`src/rtl/mspu_stream_pkg.sv`:
```
// Shared header layout, FSM encodings and length helper for the stream packet dispatcher.
package mspu_stream_pkg;

    localparam int unsigned HdrLenLsb    = 0;
    localparam int unsigned HdrLenW      = 32;
    localparam int unsigned HdrIdLsb     = 32;
    localparam int unsigned HdrIdW       = 32;
    localparam int unsigned HdrDirectBit = 64;
    localparam int unsigned HdrLoadBit   = 65;
    localparam int unsigned HdrBaseLsb   = 128;
    localparam int unsigned HdrBaseW     = 64;

    typedef struct packed {
        logic [HdrBaseW-1:0] base_addr;
        logic                load;
        logic                direct;
        logic [HdrIdW-1:0]   id;
        logic [HdrLenW-1:0]  len;
    } header_t;

    typedef logic [1:0] state_t;

    localparam state_t StIdle   = 2'd0;
    localparam state_t StCheck  = 2'd1;
    localparam state_t StWait   = 2'd2;
    localparam state_t StStream = 2'd3;

    // 33-bit compare so len = 0xFFFFFFFF cannot wrap into the legal range.
    function automatic logic len_illegal(input logic [HdrLenW-1:0] len,
                                         input int unsigned max_beats);
        return (len == '0) || ({1'b0, len} > 33'(max_beats));
    endfunction

endpackage

```
`src/rtl/stream_beat_counter.sv`:
```
// Remaining-beat counter for one packet: loaded with len, decremented on each handshake.
module stream_beat_counter #(
    parameter int unsigned WIDTH = 11
) (
    input  logic             clk,
    input  logic             reset,
    input  logic             load,
    input  logic [WIDTH-1:0] load_value,
    input  logic             step,
    output logic             first,
    output logic             last
);

    logic [WIDTH-1:0] remaining_q;
    logic             first_q;

    always_ff @(posedge clk) begin
        if (reset) begin
            remaining_q <= '0;
            first_q     <= 1'b0;
        end else if (load) begin
            remaining_q <= load_value;
            first_q     <= 1'b1;
        end else if (step) begin
            remaining_q <= remaining_q - WIDTH'(1);
            first_q     <= 1'b0;
        end
    end

    assign first = first_q;
    assign last  = (remaining_q == WIDTH'(1));

endmodule

```
`src/rtl/stream_packet_dispatcher.sv`:
```
// Pops framed packets from a show-ahead receive FIFO and routes them to a core sink,
// or kicks the memory loader; bad-length headers are dropped and counted.
module stream_packet_dispatcher
    import mspu_stream_pkg::*;
#(
    parameter int unsigned CORES      = 4,
    parameter int unsigned DATA_WIDTH = 512,
    parameter int unsigned FIFO_AW    = 11,
    parameter int unsigned MAX_BEATS  = 1024
) (
    input  logic                     clk,
    input  logic                     reset,
    output logic                     recv_fifo_rdreq,
    input  logic [DATA_WIDTH-1:0]    recv_fifo_q,
    input  logic [FIFO_AW-1:0]       recv_fifo_rdusedw,
    input  logic                     recv_fifo_valid,
    input  logic                     core_valid,
    input  logic [$clog2(CORES)-1:0] core_id,
    output logic [$clog2(CORES)-1:0] target_core,
    output logic                     target_core_valid,
    output logic                     target_snk_sop,
    output logic                     target_snk_eop,
    output logic                     target_snk_valid,
    input  logic                     target_snk_ready,
    output logic [DATA_WIDTH-1:0]    target_snk_data,
    output logic                     loader_kick,
    output logic [63:0]              loader_memory_base_addr,
    output logic [31:0]              pkt_count,
    output logic [15:0]              drop_count,
    output logic                     err_drop
);

    localparam int unsigned CoreW = $clog2(CORES);
    localparam int unsigned CntW  = $clog2(MAX_BEATS + 1);

    header_t          head_hdr;
    state_t           state_q, state_d;
    logic [31:0]      len_q;
    logic             direct_q;
    logic [CoreW-1:0] id_core_q;
    logic [CoreW-1:0] target_core_q;
    logic             target_core_valid_q;
    logic             loader_kick_q;
    logic [63:0]      base_addr_q;
    logic [31:0]      pkt_count_q;
    logic [15:0]      drop_count_q;
    logic             err_drop_q;

    logic             enough_data;
    logic             start;
    logic             handshake;
    logic             beat_first;
    logic             beat_last;
    logic             drop;
    logic             kick;
    logic             unused_id_bits;

    assign head_hdr = {recv_fifo_q[HdrBaseLsb +: HdrBaseW],
                       recv_fifo_q[HdrLoadBit],
                       recv_fifo_q[HdrDirectBit],
                       recv_fifo_q[HdrIdLsb +: HdrIdW],
                       recv_fifo_q[HdrLenLsb +: HdrLenW]};

    assign unused_id_bits = ^head_hdr.id[HdrIdW-1:CoreW];

    // Header plus the whole payload must already sit in the FIFO before streaming.
    assign enough_data = (33'(recv_fifo_rdusedw) >= ({1'b0, len_q} + 33'd1));
    assign start       = (state_q == StWait) && enough_data && (direct_q || core_valid);
    assign handshake   = (state_q == StStream) && recv_fifo_valid && target_snk_ready;

    always_comb begin
        state_d         = state_q;
        recv_fifo_rdreq = 1'b0;
        drop            = 1'b0;
        kick            = 1'b0;
        unique case (state_q)
            StIdle: begin
                if (recv_fifo_valid) state_d = StCheck;
            end
            StCheck: begin
                if (len_illegal(head_hdr.len, MAX_BEATS)) begin
                    recv_fifo_rdreq = 1'b1;
                    drop            = 1'b1;
                    state_d         = StIdle;
                end else if (head_hdr.load) begin
                    recv_fifo_rdreq = 1'b1;
                    kick            = 1'b1;
                    state_d         = StIdle;
                end else begin
                    state_d = StWait;
                end
            end
            StWait: begin
                if (start) begin
                    recv_fifo_rdreq = 1'b1;
                    state_d         = StStream;
                end
            end
            StStream: begin
                recv_fifo_rdreq = handshake;
                if (handshake && beat_last) state_d = StIdle;
            end
            default: state_d = StIdle;
        endcase
    end

    always_ff @(posedge clk) begin
        if (reset) begin
            state_q             <= StIdle;
            len_q               <= '0;
            direct_q            <= 1'b0;
            id_core_q           <= '0;
            target_core_q       <= '0;
            target_core_valid_q <= 1'b0;
            loader_kick_q       <= 1'b0;
            base_addr_q         <= '0;
            pkt_count_q         <= '0;
            drop_count_q        <= '0;
            err_drop_q          <= 1'b0;
        end else begin
            state_q             <= state_d;
            target_core_valid_q <= start;
            loader_kick_q       <= kick;
            err_drop_q          <= drop;
            if (state_q == StCheck) begin
                len_q     <= head_hdr.len;
                direct_q  <= head_hdr.direct;
                id_core_q <= head_hdr.id[CoreW-1:0];
            end
            if (start) target_core_q <= direct_q ? id_core_q : core_id;
            if (kick) base_addr_q <= head_hdr.base_addr;
            if (handshake && beat_last) pkt_count_q <= pkt_count_q + 32'd1;
            if (drop && (drop_count_q != 16'hFFFF)) drop_count_q <= drop_count_q + 16'd1;
        end
    end

    stream_beat_counter #(
        .WIDTH(CntW)
    ) u_beat_counter (
        .clk       (clk),
        .reset     (reset),
        .load      (start),
        .load_value(len_q[CntW-1:0]),
        .step      (handshake),
        .first     (beat_first),
        .last      (beat_last)
    );

    assign target_snk_valid        = (state_q == StStream) && recv_fifo_valid;
    assign target_snk_data         = (state_q == StStream) ? recv_fifo_q : '0;
    assign target_snk_sop          = target_snk_valid && beat_first;
    assign target_snk_eop          = target_snk_valid && beat_last;
    assign target_core             = target_core_q;
    assign target_core_valid       = target_core_valid_q;
    assign loader_kick             = loader_kick_q;
    assign loader_memory_base_addr = base_addr_q;
    assign pkt_count               = pkt_count_q;
    assign drop_count              = drop_count_q;
    assign err_drop                = err_drop_q;

endmodule

```
`config.mk`:
```
export PLATFORM = ihp-sg13g2
export DESIGN_NAME = stream_packet_dispatcher
export DESIGN_NICKNAME = d
export VERILOG_FILES = /design/src/rtl/mspu_stream_pkg.sv /design/src/rtl/stream_beat_counter.sv /design/src/rtl/stream_packet_dispatcher.sv
export SDC_FILE = /design/constraint.sdc
export NUM_CORES = 1
export LEC_CHECK = 0
export BUFFER_PORTS_ARGS = -buffer_cell sg13g2_buf_2
export CORE_AREA = 20 20 377 380
export DETAILED_ROUTE_END_ITERATION = 10
export DIE_AREA = 0 0 397 400
export PLACE_DENSITY = 0.41
export REMOVE_ABC_BUFFERS = 1
export SETUP_SLACK_MARGIN = 0.2
export SLEW_MARGIN = 0
export SYNTH_ARGS = -nofsm -noshare
export SYNTH_HDL_FRONTEND = slang
export SYNTH_SLANG_ARGS = --single-unit
```
`constraint.sdc`:
```
create_clock -name clk -period 1.8 [get_ports clk]
set_input_delay 0.18 -clock clk [delete_from_list [all_inputs] [get_ports clk]]
set_output_delay 0.18 -clock clk [all_outputs]
set_load 0.01 [all_outputs]
```
After elaboration in Yosys (flattened, before gate mapping)
Cells that the tools add are included.
{"block": "word_totals", "latch_bits": 0, "mem_bits_ro": 0, "input_bits": 530, "ram_bits": 0, "register_bits": 166, "memories": 0}
{"block": "op_classes", "div": 0, "add_sub_neg": 4, "mul": 0, "reduce_logical": 14, "n_eq_ne": 8, "n_lt_le_gt_ge": 2, "shifts": 0, "bitwise_logic": 0, "n_mux": 20}
{"operator": "$mux 512", "n": 1}
{"operator": "$add 32x1->33 const B", "n": 1}
{"operator": "$ge 11x33->1", "n": 1}
{"operator": "$add 32x1->32 const B", "n": 1}
{"operator": "$gt 32x11->1 const B", "n": 1}
{"operator": "$logic_not 32->1", "n": 1}
{"operator": "$mux 11", "n": 2}
{"operator": "$add 16x1->16 const B", "n": 1}
{"operator": "$ne 16x16->1 const B", "n": 1}
{"operator": "$mux 2", "n": 6}
{"operator": "$eq 11x1->1 const B", "n": 1}
{"operator": "$sub 11x1->11 const B", "n": 1}
{"operator": "$mux 1", "n": 9}
{"operator": "$logic_and 1x1->1", "n": 8}
{"operator": "$pmux 2 s4", "n": 1}
{"operator": "$eq 2x2->1 const B", "n": 2}
{"operator": "$ne 2x2->1 const B", "n": 2}
{"operator": "$pmux 1 s3", "n": 1}
{"operator": "$reduce_and 3->1", "n": 1}
{"operator": "$eq 2x1->1 const B", "n": 1}
{"operator": "$logic_not 2->1", "n": 1}
{"operator": "$logic_or 1x1->1", "n": 2}
{"operator": "$ne 2x1->1 const B", "n": 1}
{"operator": "$reduce_bool 2->1", "n": 1}

Depth between registers and ports, before layout
Gate-level depths: netlist (run 1).
{"block": "logic_depth", "depth_word": 6, "ltp_mapped": 13}

By module
Synthesis (run 1) repeated with hierarchy kept, for this count alone.
{"block": "unflattened", "hier_cells": 1483, "hier_area_um2": 19918.4}
{"module": "stream_packet_dispatcher", "cells_each": 1398, "seq_area_each_um2": 7544.3, "n_inst": 1, "area_each_um2": 18628.4}
{"module": "stream_beat_counter", "cells_each": 85, "seq_area_each_um2": 587.9, "n_inst": 1, "area_each_um2": 1290.0}

Worst setup path before layout (run 1)
OpenSTA, ideal clock, no wires.
{"block": "synth_timing", "path_kind": "register to register", "start": "reg u_beat_counter.remaining_q[5]", "end": "reg pkt_count_q[28], in the netlist pkt_count[28]", "setup_ns": 0.122, "path_stages_with_launch": 13, "path_buffers": 4, "synth_period_minus_slack_ns": 1.877, "arrival_ns": 1.755, "required_ns": 1.678, "path_slack_ns": -0.077, "cell_sequence": "dfrbpq_1 > buf_2 > or4_1 > or2_1 > buf_4 > or4_1 > buf_4 > or4_1 > buf_4 > nor4_2 > nand4_1 > xor2_1 > nor2_1"}
{"block": "synth_via", "elab_chain_cells": 2}
{"element": "from (decl)", "line_no": "stream_beat_counter.sv:14", "source": "logic [WIDTH-1:0] remaining_q;"}
{"element": "from (signal assigned)", "line_no": "stream_beat_counter.sv:22", "source": "remaining_q <= load_value;"}
{"element": "from (signal assigned)", "line_no": "stream_beat_counter.sv:25", "source": "remaining_q <= remaining_q - WIDTH'(1);"}
{"element": "$eq 11x1->1", "line_no": "stream_beat_counter.sv:31", "source": "assign last = (remaining_q == WIDTH'(1));"}
{"element": "$logic_and 1x1->1", "line_no": "stream_packet_dispatcher.sv:132", "source": "if (handshake && beat_last) pkt_count_q <= pkt_count_q + 32'd1;"}
{"element": "to (signal assigned)", "line_no": "stream_packet_dispatcher.sv:132"}
{"element": "to (decl)", "line_no": "stream_packet_dispatcher.sv:45", "source": "logic [31:0] pkt_count_q;"}
No other way between the ends.
A chain may end at the register's enable or synchronous reset.

Final worst setup path (run 1)
{"block": "layout_timing", "start": "reg len_q[5]", "end": "reg u_beat_counter.remaining_q[7]"}
{"block": "layout_via", "elab_chain_cells": 5, "word_cells_on_any_way": 6, "cone_classes": "add/sub: 1; order compare: 1; mux: 1; reduce/logical: 3"}
{"element": "from (decl)", "line_no": "stream_packet_dispatcher.sv:38", "source": "logic [31:0] len_q;"}
{"element": "from (signal assigned)", "line_no": "stream_packet_dispatcher.sv:126", "source": "len_q <= head_hdr.len;"}
{"element": "$add 32x1->33 (*)", "line_no": "stream_packet_dispatcher.sv:67", "source": "assign enough_data = (33'(recv_fifo_rdusedw) >= ({1'b0, len_q} + 33'd1));"}
{"element": "$ge 11x33->1 (*)", "line_no": "stream_packet_dispatcher.sv:67"}
{"element": "$logic_and 1x1->1 (*) (2 in a row)", "line_no": "stream_packet_dispatcher.sv:68", "source": "assign start = (state_q == StWait) && enough_data && (direct_q || core_valid);"}
{"element": "$mux 11 / $reduce_bool 2->1 (equally long branches)"}
Mark *: on every way between the ends. The rest lies on a longest branch, timed or not.

==> impl_metrics.ini, run 1 <==
[sta]
post-route-min-period_ns = 1.95
timing.slew.headroom_pct = 85.8
tightest_slew_ns = 0.355
hold_viol = 0
maxSlewViolCount = 0
setup_ws_ns = -0.145
period_share_pct = 108
setup_violations = 12
drv_fanout = 1
tns_ns = -1.22
skew_ns = 0.00513
rsz0062_at_grt = yes
fmax_mhz = 514

[global_routing]
grt_max_degree = 17
track_usage_pct = 11.8
grt_pass1_wl_um = 189000
grt-ovfl-total = 0
antenna_found_initial = 8
grt_pass1_vias = 17300

[run]
max_cap_violations = 0

[drt]
drtAntennaViolNets = 0
drt_first_pass_iters = 5
drc = 0
num_vias = 16600
drt_iter0_drc = 830
vias_per_cell = 5.26
wl_per_cell_um = 47.6
routed_wl_um = 150000

[setup_path]
cpLargestDelayFamily = simple AND/OR/NAND/NOR gates
worst-endpoint-required_ns = 1.99
crit_chain = nand4_1 -> nor4_2 -> buf_2 -> nand4_1 -> nor4_2 -> buf_1 -> buf_1 -> buf_1 -> buf_1 -> buf_1 -> a21oi_1 -> buf_8 -> buf_8 -> or4_1 -> and3_1
start_kind = register
cp.arrival_ns = 2.13
cp_slowest_stage_delay_ns = 0.19
crit_buf_inv = 8
cp_max_fo = 7
path_common_cell = buf_1
crit_type = register to register
cp_slowest_cell = dfrbpq_2
worst_setup_path_end_kind = register

[worst_hold_path]
hp-class = input pin to register

[floorplanning]
n_tap_cell = 0
dieArea_um2 = 159000
die_w_um = 397
core_um2 = 127000
rows = 94
start_util_pct = 16.1
die_h_um = 400
io_pins = 1163

[logic_synthesis]
syn_area_per_cell_um2 = 13.3
syn_inst = 1534
ys_seq_area_share_pct = 39.8
synth-seq-cells = 166
synth_area_um2 = 20500
ys_warn_count = 1
ys_types = 31

[power]
swShare_pct = 17.3
p_comb_share_pct = 6.9
leakage_nw = 5670
switchingPower_mw = 1.96
max-vdd-ir-drop_uv = 13600
p_per_area_nw_per_um2 = 268
pwr-share-clk_pct = 48.5
p_int_mw = 9.41
pwr-share-seq_pct = 44.6
p_total_mw = 11.4

[finish]
syn_to_final_growth_pct = 107
nets = 3669
drive_gt1_share_pct = 47.6
fin_cells = 3148

[clocking]
clk_path_buf_depth = 3
htree_num_levels = 5
cts.reportedPaths.clkPinSlew_ns = 0.02
cts-root-buf = buf_16
cts_tree = done
cts-buffers-inserted = 49
hold_buffers = 0
clock_latency_ns = 0.30
cts_sinks = 166

[placement]
gp_congestion = 0.720
dp.cells = 3027
io_buffers = 1162
hpwl_um = 136000

[outcome]
violations = max-fanout violations, negative setup slack
status = complete, but fails checks
registers in the layout (all words and copies together) (netlist names):
signal / flops
loader_memory_base_addr: 64
len_q: 32
pkt_count: 32
drop_count: 16
u_beat_counter.remaining_q: 11
id_core_q: 2
state_q: 2
target_core: 2
direct_q: 1
err_drop: 1
loader_kick: 1
target_core_valid: 1
u_beat_counter.first: 1
path summary, 6_finish.rpt:
kind,from,to,slack [ns],cells after the start
hold / removal,recv_fifo_q[166],loader_memory_base_addr[38],0.06,3
setup / recovery,len_q[5],u_beat_counter.remaining_q[7],-0.15,15
hold reg to reg,loader_memory_base_addr[16],loader_memory_base_addr[16],0.29,2
setup reg to reg,len_q[5],u_beat_counter.remaining_q[7],-0.15,15
final cells by class:
type | count | area [um2]
fill | 8574 | 84300
timing repair buffer | 1521 | 19200
multi-input combinational | 1214 | 11400
sequential | 166 | 8150
clock buffer | 49 | 2220
tie | 166 | 1200
inverter | 21 | 116
clock inverter | 6 | 32.7
antenna | 5 | 27.2
power groups by stage:
| stage | sequential [mW] | combinational [mW] | clock [mW] |
|---|---|---|---|
| floorplan | 5.11 | 0.137 | 0 |
| global placement | 5.11 | 0.757 | 0 |
| detailed placement | 5.11 | 0.760 | 0 |
| CTS | 5.07 | 0.780 | 5.62 |
| global route | 5.08 | 0.861 | 5.80 |
| finish | 5.07 | 0.789 | 5.52 |
layout by cell type (no fill, tap or decap), types with 9 or more instances in the layout:
cell / instances
a21oi_1: 119
a22oi_1: 9
and2_1: 476
and2_2: 51
and3_1: 9
buf_1: 166
buf_16: 136
buf_2: 1078
buf_4: 20
buf_8: 170
dfrbpq_1: 156
dfrbpq_2: 10
inv_1: 26
mux2_1: 12
nand2_1: 235
nand3_1: 29
nand4_1: 25
nor2_1: 63
nor2b_1: 10
nor3_1: 16
nor4_2: 11
o21ai_1: 21
or2_1: 9
or4_1: 9
tiehi: 166
xnor2_1: 23
xor2_1: 31
routing by layer:
metal   track usage [%]  vias up  wire length [um]
Metal3             21.1      430             73300
Metal1                -     8118                 -
Metal2             25.5     7999             72000
Metal4            0.598       16              3880
Metal5            0.194        -               737
cells in the mapped netlist:
cell type / count / area (um2)
nand4_1: 25 / 272
buf_4: 5 / 72.6
nor3_2: 1 / 16.3
o21ai_1: 21 / 191
nor4_1: 16 / 174
nor3_1: 18 / 163
or3_1: 3 / 38.1
xor2_1: 31 / 450
nand2_1: 243 / 1760
or4_1: 9 / 131
nand2b_1: 9 / 81.6
a22oi_1: 9 / 97.6
nand3b_1: 2 / 25.4
a21oi_1: 121 / 1100
and2_1: 527 / 4780
a221oi_1: 5 / 72.6
a21o_1: 5 / 63.5
nor4_2: 3 / 65.3
mux2_1: 12 / 218
tiehi: 1 / 7.26
and3_1: 10 / 127
buf_1: 116 / 842
xnor2_1: 23 / 334
buf_2: 11 / 99.8
nor2_1: 64 / 464
and4_1: 8 / 116
or2_1: 9 / 81.6
nand3_1: 29 / 263
inv_1: 21 / 114
dfrbpq_1: 166 / 8130
nor2b_1: 11 / 99.8
per-stage QoR:
step                util [%]  hold slack, ns  setup slack, ns  cell area [um2]
global route            33.5         0.00438           -0.328            42400
floorplan                  -           0.233            -3.29            20600
global placement        26.8           0.287           -0.335            33900
finish                  33.5          0.0557           -0.145            42400
CTS                     32.0          0.0106           -0.220            40500
detailed placement      26.8           0.288           -0.362            33900
repair_timing:
item	CTS	global route
setup endpoints to repair	616	556
gates resized for setup	396	196
cloned	0	0
setup buffers	48	13
pin swaps	134	91
cell families (layout without fill, tap and decap cells):
family / after synthesis / after routing / share of synthesized area [%]
flops: 166 / 166 / 39.8
buf+inv: 153 / 1597 / 5.52
xor+xnor: 54 / 54 / 3.83
simple gates: 987 / 987 / 42.4
compound gates: 161 / 161 / 7.44
mux: 12 / 12 / 1.06
other cells: 1 / 171 / 0.0355
worst reg2reg max path, stage by stage (launching register included):
cell	delay [ns]
dfrbpq_2	0.19
nand4_1	0.16
nor4_2	0.17
buf_2	0.11
nand4_1	0.14
nor4_2	0.15
buf_1	0.10
buf_1	0.07
buf_1	0.06
buf_1	0.06
buf_1	0.07
a21oi_1	0.08
buf_8	0.10
buf_8	0.07
or4_1	0.19
and3_1	0.09
Note: power is estimated with default switching activity, not from simulation.
==> run 2, diff against run 1 <==
- clock period: 1.8 -> 1.77 ns (I/O delays scaled with it)
==> run 2 against run 1 <==
Against the previous run:
- the run still ends with max-fanout violations, negative setup slack unresolved
- clock power rose by 2%
- sequential power rose by 2%
- power rose by 1.9%
- register-to-register slack improved by 0.11 ns
- global-route usage barely moved
- critical path depth fell by 4
- sequential cell count did not move
- via count fell by 0.38%
- clock-buffer cell count did not move
- worst hold slack got worse by 0.0041 ns
- critical endpoint is now recv_fifo_rdreq
- highest routed layer unchanged
==> impl_metrics.ini, run 2 (synthesis results as in run 1) <==
[outcome]
status = complete, but fails checks
violations = max-fanout violations, negative setup slack

[sta]
maxSlewViolCount = 0
tns_ns = -0.409
rsz0062_at_grt = yes
timing.slew.headroom_pct = 88.1
setup_ws_ns = -0.180
fmax_mhz = 513
setup_violations = 9
post-route-min-period_ns = 1.95
period_share_pct = 110
drv_fanout = 1
skew_ns = 0.00824
tightest_slew_ns = 0.298
hold_viol = 0
hold_ws_ns = 0.0516

[setup_path]
crit_buf_inv = 3
worst_setup_path_end_kind = output port
start_kind = register
cp_slowest_cell = dfrbpq_2
crit_chain = buf_2 -> and3_1 -> nand2b_1 -> or4_1 -> a221oi_1 -> buf_2 -> o21ai_1 -> o21ai_1 -> nand2b_2 -> nand3_1 -> buf_2
crit_type = register to output port
cp.arrival_ns = 1.77
cp_max_fo = 4
worst-endpoint-required_ns = 1.59
cpLargestDelayFamily = simple AND/OR/NAND/NOR gates
cp_slowest_stage_delay_ns = 0.19
path_common_cell = buf_2

[global_routing]
grt-ovfl-total = 0
grt_pass1_wl_um = 189000
grt_use_metal2_pct = 25.7
grtUsagemetal4_pct = 0.555
metal3_usage_pct = 21.0
grt_max_degree = 17
track_usage_pct = 11.8
busiest_layer = Metal2
antenna_found_initial = 7
grt_pass1_vias = 17300

[drt]
num_vias = 16500
vias_per_cell = 5.21
drt_iter0_drc = 823
drc = 0
wl_per_cell_um = 47.4
drtAntennaViolNets = 0
routed_wl_um = 150000
drt_first_pass_iters = 4

[power]
max-vdd-ir-drop_uv = 6700
switchingPower_mw = 2.02
p_comb_share_pct = 7.0
leakage_nw = 5620
p_per_area_nw_per_um2 = 260
pwr-share-clk_pct = 48.6
p_int_mw = 9.57
pwr-share-seq_pct = 44.5
p_total_mw = 11.6
swShare_pct = 17.4

[clocking]
cts_sinks = 166
clock_latency_ns = 0.31
cts-root-buf = buf_16
cts-buffers-inserted = 49
clk_path_buf_depth = 3
hold_buffers = 0
cts_tree = done
cts.reportedPaths.clkPinSlew_ns = 0.02
htree_num_levels = 5

[placement]
dp.cells = 3032
io_buffers = 1162
place_ws_ns = -0.331
gp_congestion = 0.721
hpwl_um = 136000
placed_area_um2 = 33900

[finish]
nets = 3688
final_cell_area_um2 = 44600
syn_to_final_growth_pct = 118
fin_cells = 3165
fillers = 8347
post-route-util_pct = 35.2
final_cell_mix = buf_2 (1015), and2_1 (435), nand2_1 (236)
regArea_um2 = 8150
mostFrequentLayoutCell = buf_2
multi_input_area_um2 = 11600
largest_reg_flops = 64
drive_gt1_share_pct = 49.2

[floorplanning]
io_pins = 1163
core_um2 = 127000
die_w_um = 397
start_util_pct = 16.1
die_h_um = 400
dieArea_um2 = 159000
n_tap_cell = 0
rows = 94

[worst_hold_path]
hp-class = input pin to register

[run]
max_cap_violations = 0
[run 2: worst min-delay path, stage by stage]
cell and delay, ns:
buf_2 0.06, nand2_1 0.03, a21oi_1 0.05
[run 2: path summary, 6_finish.rpt]
| kind | endpoint | slack, ns | start | cells past startpoint |
|---|---|---|---|---|
| setup / recovery | recv_fifo_rdreq | -0.18 | len_q[1] | 11 |
| hold / removal | loader_memory_base_addr[5] | 0.05 | recv_fifo_q[133] | 3 |
| setup reg to reg | u_beat_counter.remaining_q[2] | -0.04 | len_q[1] | 14 |
| hold reg to reg | loader_memory_base_addr[2] | 0.30 | loader_memory_base_addr[2] | 2 |
[run 2: what timing repair did]
item                                   in CTS  in global routing
setup buffers                              41                 34
resized for setup                         507                324
pin swaps                                 144                211
setup endpoints to repair                 592                602
endpoints found under the hold margin       0                  0
[run 2: layout make-up]
cell class / count / area share (%)
diodes: 3 / 0.0366
clock inverters: 6 / 0.0733
flip-flops and latches: 166 / 18.3
tie cells: 166 / 2.70
multi-input cells: 1214 / 25.9
repair buffers: 1540 / 47.7
clock buffers: 49 / 4.99
inverters: 21 / 0.261
[run 2: power groups by stage]
stage	clock (mW)	sequential, mW	combinational (mW)
floorplan	0	5.19	0.140
global placement	0	5.19	0.773
detailed placement	0	5.19	0.775
CTS	5.71	5.16	0.788
global route	5.90	5.16	0.878
finish	5.63	5.16	0.806
[run 2: metal layers]
layer	share of wire [%]	routed length, um	vias to the layer above
Metal4	2.2	3320	24
Metal1	-	-	8143
Metal2	49	73100	7955
Metal3	49	73000	378
Metal5	0.54	806	-
==> run 3, diff against run 2 <==
- BUFFER_PORTS_ARGS: -buffer_cell sg13g2_buf_2 -> unset
- CORE_AREA: 20 20 377 380 -> 20 20 374 377
- DIE_AREA: 0 0 397 400 -> 0 0 394 397
- DONT_BUFFER_PORTS: unset -> 1
- PLACE_DENSITY: 0.41 -> 0.3
==> run 3 against run 2 <==
Against the previous run:
- the flow finishes with violations (negative hold slack, max-fanout violations, negative setup slack)
- clock skew rose by 0.030 ns
- die area fell by 1.5%
- global-route usage rose by 0.65 points
- sequential cell count did not move
- setup slack got worse by 0.47 ns
- combinational power fell by 48%
- final cell count fell by 30%
- wire length rose by 4.8%
- power fell by 2.9%
==> impl_metrics.ini, run 3 (synthesis results as in run 1) <==
[outcome]
status = complete, but fails checks
violations = negative hold slack, max-fanout violations, negative setup slack

[sta]
hold_viol = 30
skew_ns = 0.0378
maxSlewViolCount = 0
hold_ws_ns = -0.0499
setup_violations = 19
period_share_pct = 137
setup_ws_ns = -0.654
post-route-min-period_ns = 2.42
rsz0062_at_grt = yes
tightest_slew_ns = 0.537
timing.slew.headroom_pct = 78.6
drv_fanout = 3
fmax_mhz = 413

[power]
p_comb_share_pct = 3.8
p_per_area_nw_per_um2 = 328
pwr-share-seq_pct = 45.8
switchingPower_mw = 1.89
p_int_mw = 9.37
max-vdd-ir-drop_uv = 17500
leakage_nw = 5960
swShare_pct = 16.8
pwr-share-clk_pct = 50.5

[global_routing]
grt_pass1_vias = 13700
antenna_found_initial = 62
grt_pass1_wl_um = 190000
track_usage_pct = 12.4
grt-ovfl-total = 0
grt_max_degree = 163

[setup_path]
crit_buf_inv = 13
crit_chain = and4_1 -> nand3_1 -> buf_1 -> buf_1 -> buf_1 -> buf_1 -> buf_1 -> mux2_1 -> nand3_1 -> o21ai_1 -> o21ai_1 -> buf_1 -> buf_1 -> buf_1 -> buf_1 -> buf_1 -> buf_2 -> buf_1 -> buf_8 -> or4_1 -> and3_1
cp_max_fo = 8
cp_slowest_cell = and4_1
start_kind = register
reg2regPathDepth = 21
cp_slowest_stage_delay_ns = 0.21
worst-endpoint-required_ns = 1.97
path_common_cell = buf_1
cp.arrival_ns = 2.62
cpLargestDelayFamily = buffers and inverters
crit_type = register to register
crit_cells = 21
worst_setup_path_end_kind = register

[finish]
drive_gt1_share_pct = 26.5
nets = 2711
mostFrequentLayoutCell = and2_1
largest_reg_flops = 64
syn_to_final_growth_pct = 67.7
regArea_um2 = 8130
multi_input_area_um2 = 11700
final_cell_mix = and2_1 (319), nand2_1 (232), and2_2 (208)
fin_cells = 2216
fillers = 8487

[floorplanning]
n_tap_cell = 0
dieArea_um2 = 156000
die_w_um = 394
start_util_pct = 16.4
rows = 93
die_h_um = 397
io_pins = 1163
core_um2 = 124000

[drt]
wl_per_cell_um = 71.0
wl_metal3_um = 77600
vias_per_cell = 6.28
wl_metal4_um = 10800
drt_first_pass_iters = 5
drt_iter0_drc = 1082
routed_wl_um = 157000
drc = 0
num_vias = 13900
wirelength_metal2_um = 67000
drtAntennaViolNets = 0

[clocking]
clk_path_buf_depth = 3
cts-root-buf = buf_16
htree_num_levels = 5
cts-buffers-inserted = 49
cts_tree = done
cts_sinks = 166
cts.reportedPaths.clkPinSlew_ns = 0.02
clock_latency_ns = 0.33

[placement]
dp.cells = 1941
io_buffers = 0
gp_congestion = 0.968
hpwl_um = 140000

[worst_hold_path]
whs_path_depth = 1
hp-class = input pin to register

[run]
max_cap_violations = 0
[run 3: cell count changes in the layout (fill, tap and decap cells not counted), moves of 5 or more]
cell	previous run	this run
buf_1	173	178
dfrbpq_1	156	165
dlygate4sd3_1	0	101
and2_1	435	319
antennanp	3	31
dfrbpq_2	10	1
and2_2	92	208
buf_8	220	154
buf_2	1015	35
buf_16	169	128
[run 3: cell type report]
| cell class | instances | area share, % |
|---|---|---|
| clock buffer | 49 | 6.48 |
| sequential | 166 | 23.7 |
| inverter | 21 | 0.338 |
| antenna | 31 | 0.492 |
| multi-input combinational | 1214 | 34.2 |
| timing repair buffer | 563 | 31.2 |
| clock inverter | 6 | 0.0952 |
| tie | 166 | 3.51 |
[run 3: path summary, 6_finish.rpt]
path | to | startpoint | slack, ns
max | u_beat_counter.remaining_q[7] | len_q[0] | -0.65
min | loader_memory_base_addr[46] | reset | -0.05
max reg2reg | u_beat_counter.remaining_q[7] | len_q[0] | -0.65
min reg2reg | id_core_q[0] | id_core_q[0] | 0.30
[run 3: power by group through the flow]
stage | Sequential [mW] | Combinational (mW) | Clock (mW)
after floorplan | 5.19 | 0.140 | 0
after global placement | 5.19 | 0.254 | 0
after detailed placement | 5.19 | 0.255 | 0
after CTS | 5.15 | 0.412 | 5.80
after global routing | 5.15 | 0.470 | 6.00
final | 5.15 | 0.423 | 5.69
[run 3: per-stage QoR]
step / worst slack [ns] / utilization, % / TNS (ns) / total power, mW / cell area [um2]
floorplan: -3.32 / - / -1620.56 / 5.33 / 20600
global placement: -0.491 / 20.6 / -25.28 / 5.44 / 25600
detailed placement: -0.586 / 20.6 / -24.92 / 5.45 / 25600
CTS: -0.602 / 24.4 / -8.22 / 11.4 / 30400
global route: -0.871 / 27.6 / -15.23 / 11.6 / 34300
finish: -0.654 / 27.6 / -8.78 / 11.3 / 34300
[run 3: timing repair]
item | CTS | global route
setup buffers | 10 | 78
hold buffers | 98 | 3
resized for setup | 177 | 410
endpoints found under the setup margin | 498 | 351
pin swaps | 35 | 178
hold endpoints to repair | 98 | 12
[run 3: routing by layer]
metal / up-vias / track usage, % / share of wire, %
Metal3: 693 / 22.4 / 49
Metal5: - / 0.398 / 1.3
Metal2: 6872 / 24.4 / 43
Metal4: 132 / 2.66 / 6.9
Metal1: 6216 / - / -
